$ cat config.mk
export PLATFORM = ihp-sg13g2
export DESIGN_NAME = add_arb_ctrl
export DESIGN_NICKNAME = d
export VERILOG_FILES = /design/src/rtl/add_arb_ctrl.sv
export SDC_FILE = /design/constraint.sdc
export NUM_CORES = 1
export LEC_CHECK = 0
export BUFFER_PORTS_ARGS = -buffer_cell sg13g2_buf_2
export CAP_MARGIN = 20
export CORE_ASPECT_RATIO = 1.5
export CORE_UTILIZATION = 25
export CTS_CLUSTER_DIAMETER = 30
export DETAILED_ROUTE_END_ITERATION = 10
export GPL_TIMING_DRIVEN = 0
export PLACE_DENSITY = 0.45
export SLEW_MARGIN = 20
export SYNTH_ARGS = -nofsm -noshare
export SYNTH_HDL_FRONTEND = slang
export SYNTH_SLANG_ARGS = --single-unit
$ cat constraint.sdc
create_clock -name clk -period 2.4 [get_ports clk]
set_input_delay 0.12 -clock clk [delete_from_list [all_inputs] [get_ports clk]]
set_output_delay 0.12 -clock clk [all_outputs]
set_load 0.02 [all_outputs]
$ cat src/rtl/add_arb_ctrl.sv
// Two-requester arbiter/sequencer for the shared adder and 7-seg display.
// Define ADD_ARB_FIXED_PRIO_EN for fixed priority (requester 0 wins ties).
module add_arb_ctrl #(
    parameter int unsigned SETTLE = 2,
    parameter int unsigned HOLD   = 4
) (
    input  logic       clk,
    input  logic       rst,
    input  logic [1:0] req,
    input  logic [3:0] a0,
    input  logic [3:0] b0,
    input  logic [3:0] a1,
    input  logic [3:0] b1,
    output logic [1:0] gnt,
    output logic [1:0] done,
    output logic [3:0] adder_a,
    output logic [3:0] adder_b,
    input  logic [6:0] adder_seg,
    input  logic       adder_cout,
    output logic [6:0] disp_seg,
    output logic       disp_cout
);

    typedef enum logic [1:0] {
        S_IDLE,
        S_DRIVE,
        S_HOLD
    } state_e;

    localparam logic [7:0] SETTLE_LD = 8'(SETTLE - 1);
    localparam logic [7:0] HOLD_LD   = 8'(HOLD - 1);

    state_e     state_q, state_d;
    logic [7:0] cnt_q, cnt_d;
    logic [1:0] gnt_q, gnt_d;
    logic [3:0] a_q, a_d;
    logic [3:0] b_q, b_d;
    logic [6:0] seg_q, seg_d;
    logic       cout_q, cout_d;
    logic       win;
    logic [1:0] done_d;

`ifdef ADD_ARB_FIXED_PRIO_EN
    assign win = ~req[0];
`else
    logic last_q, last_d;

    // On a tie the requester that did not win last time is served.
    assign win = (req == 2'b11) ? ~last_q : req[1];
`endif

    always_comb begin
        state_d = state_q;
        cnt_d   = cnt_q;
        gnt_d   = gnt_q;
        a_d     = a_q;
        b_d     = b_q;
        seg_d   = seg_q;
        cout_d  = cout_q;
        done_d  = 2'b00;
`ifndef ADD_ARB_FIXED_PRIO_EN
        last_d  = last_q;
`endif
        unique case (state_q)
            S_IDLE: begin
                if (|req) begin
                    a_d     = win ? a1 : a0;
                    b_d     = win ? b1 : b0;
                    gnt_d   = win ? 2'b10 : 2'b01;
                    cnt_d   = SETTLE_LD;
                    state_d = S_DRIVE;
`ifndef ADD_ARB_FIXED_PRIO_EN
                    last_d  = win;
`endif
                end
            end
            S_DRIVE: begin
                if (cnt_q == 8'd0) begin
                    seg_d   = adder_seg;
                    cout_d  = adder_cout;
                    cnt_d   = HOLD_LD;
                    state_d = S_HOLD;
                end else begin
                    cnt_d = cnt_q - 8'd1;
                end
            end
            S_HOLD: begin
                if (cnt_q == 8'd0) begin
                    done_d  = gnt_q;
                    gnt_d   = 2'b00;
                    state_d = S_IDLE;
                end else begin
                    cnt_d = cnt_q - 8'd1;
                end
            end
            default: begin
                gnt_d   = 2'b00;
                state_d = S_IDLE;
            end
        endcase
    end

    always_ff @(posedge clk) begin
        if (rst) begin
            state_q <= S_IDLE;
            cnt_q   <= 8'd0;
            gnt_q   <= 2'b00;
            a_q     <= 4'd0;
            b_q     <= 4'd0;
            seg_q   <= 7'h7F;
            cout_q  <= 1'b0;
`ifndef ADD_ARB_FIXED_PRIO_EN
            last_q  <= 1'b1;
`endif
        end else begin
            state_q <= state_d;
            cnt_q   <= cnt_d;
            gnt_q   <= gnt_d;
            a_q     <= a_d;
            b_q     <= b_d;
            seg_q   <= seg_d;
            cout_q  <= cout_d;
`ifndef ADD_ARB_FIXED_PRIO_EN
            last_q  <= last_d;
`endif
        end
    end

    assign gnt       = gnt_q;
    assign done      = done_d;
    assign adder_a   = a_q;
    assign adder_b   = b_q;
    assign disp_seg  = seg_q;
    assign disp_cout = cout_q;

endmodule

==> flow_summary.yaml <==
outcome:
  status: "completed"
cells_and_area:
  area_growth_pct: 28.4
  final_cell_count_no_fill: 296
  antenna_cells: 0
  nets: 323
  final_common_cell: "buf_2"
  final_cell_mix: "47 x buf_2, 29 x dfrbpq_1, 29 x tiehi"
  fillers: 807
  drive_gt1_frac: 0.203
job:
  cap_viol_max_count: 0
timing:
  fin_ws_ns: 0.879
  worst-slew-pin-transition_ns: 0.385
  timing.final.crit_share: 0.634
  hold_viol_final: 0
  whs_ns: 0.0577
  max_slew_margin: 0.847
  finalSetupViolCount: 0
  clock.fmax_ghz: 0.658
  fin_tns_setup_ns: 0
  grt_setup_unrepaired: "no"
  drv_slew: 0
  skew_ns: 0.00947
  drv_fanout: 0
  period_minus_slack_ns: 1.52
setup_path:
  cp_cell_sequence: "nor4_2 > nand2_1 > nor4_1 > buf_2"
  cp_num_cells: 4
  cp-end-kind: "primary output"
  slowest_stage: "nand2_1"
  path_class: "flop to primary output"
  cp_slowest_stage_delay_ns: 0.31
  path_max_fanout: 7
  crit_arrival_ns: 1.40
  path_delay_family: "simple AND/OR/NAND/NOR gates"
  start_kind: "flop"
  r2r_end: "disp_seg[5]"
  worstRegToRegCells: 7
  rrSetupSlack_ns: 1.06
  required_ns: 2.28
  cp.buffers_inverters: 1
  r2r-start: "cnt_q[1]"
  critPathLaunch: "cnt_q[1]"
min_path:
  hold-path-endpoint: "adder_a[3]"
  hold_class: "input pin to flop"
  worstHoldPathCells: 2
  hp-start: "rst"
grt:
  globalRoutemetal2Util: 0.137
  grt_use_total: 0.0478
  metal3_usage: 0.0636
  grt_use_metal4: 0
  grt_busiest_layer: "Metal2"
  grt.overflow.total: 0
  antenna_found_initial: 0
  grt_pass1_vias: 1621
  grt_max_degree: 9
  grt_pass1_wl_um: 10700
routing:
  viasPerCell: 5.28
  route.detailed.drc: 0
  firstDrtPassIters: 4
  detail_route.iter0.violations: 83
  drt_wl_total_um: 6890
  detail-route-antenna-nets: 0
  vias: 1564
  wl_per_cell_um: 23.3
pwr:
  pwr-share-clk: 0.156
  seq_power_share: 0.492
  leakage_nw: 506
  p_int_w: 0.00120
  power_frac_comb: 0.353
  finalPower_w: 0.00174
  p_sw_frac: 0.309
  worst_ir_drop_vdd_uv: 2080
  net-switching-power_w: 0.000538
  p_per_area_nw_per_um2: 455
clock_network:
  cts.clk_slew.worst_paths_ns: 0.04
  cts-resized-gates: 0
  htreeDepth: 3
  cts_setup_buffers: 0
  cts_hold_buf: 0
  numClockSinks: 29
  cts_buffers: 9
  cts_root_buf: "buf_4"
  clk_path_buf_depth: 2
  clkLatencyLatePin_ns: 0.23
  cts_tree: "built"
die:
  rows: 35
  coreArea_um2: 11700
  ios: 48
  fp.dieH_um: 169
  die_area_um2: 20900
  tap_cells: 0
  start_util: 0.254
  die_x_um: 124
yosys:
  yosysSeqAreaShare: 0.477
  syn_inst: 199
  yosysWarnings: 1
  ys_types: 31
  syn_area_per_cell_um2: 15.0
  ys_ff_latch: 29
  synth_ff_type: "dfrbpq_1"
  syn-cell-area_um2: 2980
placement:
  placed_cells: 284
  pre_cts_ws_ns: 1.06
  globalplace.congestion: 0.475
  hpwl_um: 5470
  portBuffers: 46
[flip-flops by register name (all words and copies together) (netlist names)]
register,flops
last_q,1
disp_cout,1
gnt,2
cnt_q,8
adder_a,4
state_q,2
disp_seg,7
adder_b,4
[how the worst max path moves through the flow]
stage | to | slack, ns
after floorplan | done[0] | 1.33
after global placement | done[0] | 1.09
after detailed placement | disp_seg[5] | 1.06
after CTS | done[0] | 0.85
after global routing | done[0] | 0.71
final | done[0] | 0.88
[cells in the mapped netlist (all sizes together) (2+ instances only)]
| cell type | count | share of area |
|---|---|---|
| dfrbpq | 29 | 0.48 |
| nor2b | 9 | 0.027 |
| nand2b | 2 | 0.0061 |
| buf | 12 | 0.038 |
| nor4 | 3 | 0.018 |
| a21oi | 17 | 0.052 |
| nor3 | 23 | 0.070 |
| nand3 | 5 | 0.015 |
| a221oi | 2 | 0.0097 |
| nand2 | 12 | 0.029 |
| o21ai | 17 | 0.052 |
| a22oi | 3 | 0.011 |
| inv | 18 | 0.033 |
| a21o | 2 | 0.0085 |
| nor2 | 20 | 0.049 |
| and3 | 9 | 0.038 |
| nand4 | 3 | 0.011 |
| and2 | 2 | 0.0061 |
| or4 | 3 | 0.015 |
[cells by family (layout without fill, tap and decap cells)]
kind of cell           after synthesis  in the layout  share of synthesized area
flip-flops                          29             29                      0.477
AND/OR/NAND/NOR                     95             95                      0.301
AO/OA/AOI/OAI                       41             41                      0.133
XOR/XNOR                             2              2                    0.00974
multiplexers                         1              1                    0.00609
buffers and inverters               30             99                     0.0706
other                                1             29                    0.00244
[stage by stage]
stage          area, um2  utilization
5_1_grt             3830        0.326
2_1_floorplan       3180            -
6_report            3830        0.326
3_5_place_dp        3680        0.313
4_1_cts             3830        0.326
3_3_place_gp        3600        0.306
[power groups by stage]
| stage | logic (W) | registers, W | clock network, W |
|---|---|---|---|
| after detailed placement | 0.000620 | 0.000864 | 0 |
| after floorplan | 0.000379 | 0.000898 | 0 |
| after global placement | 0.000603 | 0.000864 | 0 |
| final | 0.000614 | 0.000856 | 0.000272 |
| after global routing | 0.000685 | 0.000868 | 0.000299 |
| after CTS | 0.000622 | 0.000857 | 0.000281 |
[final cells by class]
class,count,area [um2],area share
tie cells,29,210,0.0550
clock buffers,9,131,0.0341
multi-input cells,139,1340,0.350
plain buffers,12,112,0.0294
repair buffers,57,497,0.130
inverters,18,98.0,0.0256
flip-flops and latches,29,1420,0.371
clock inverters,3,16.3,0.00427
[per-layer routing]
metal	wire (um)	part of all wire	vias up
Metal5	0	0	-
Metal4	72	0.010	0
Metal3	2640	0.38	9
Metal2	4180	0.61	679
Metal1	-	-	876
[worst register-to-register path, stage by stage, from the launching register on]
cell	delay, ns
dfrbpq_1	0.23
nor4_2	0.29
nand4_1	0.17
buf_4	0.13
buf_8	0.08
buf_1	0.13
nor2b_1	0.10
o21ai_1	0.07
Power figures use the tool's default switching activity.
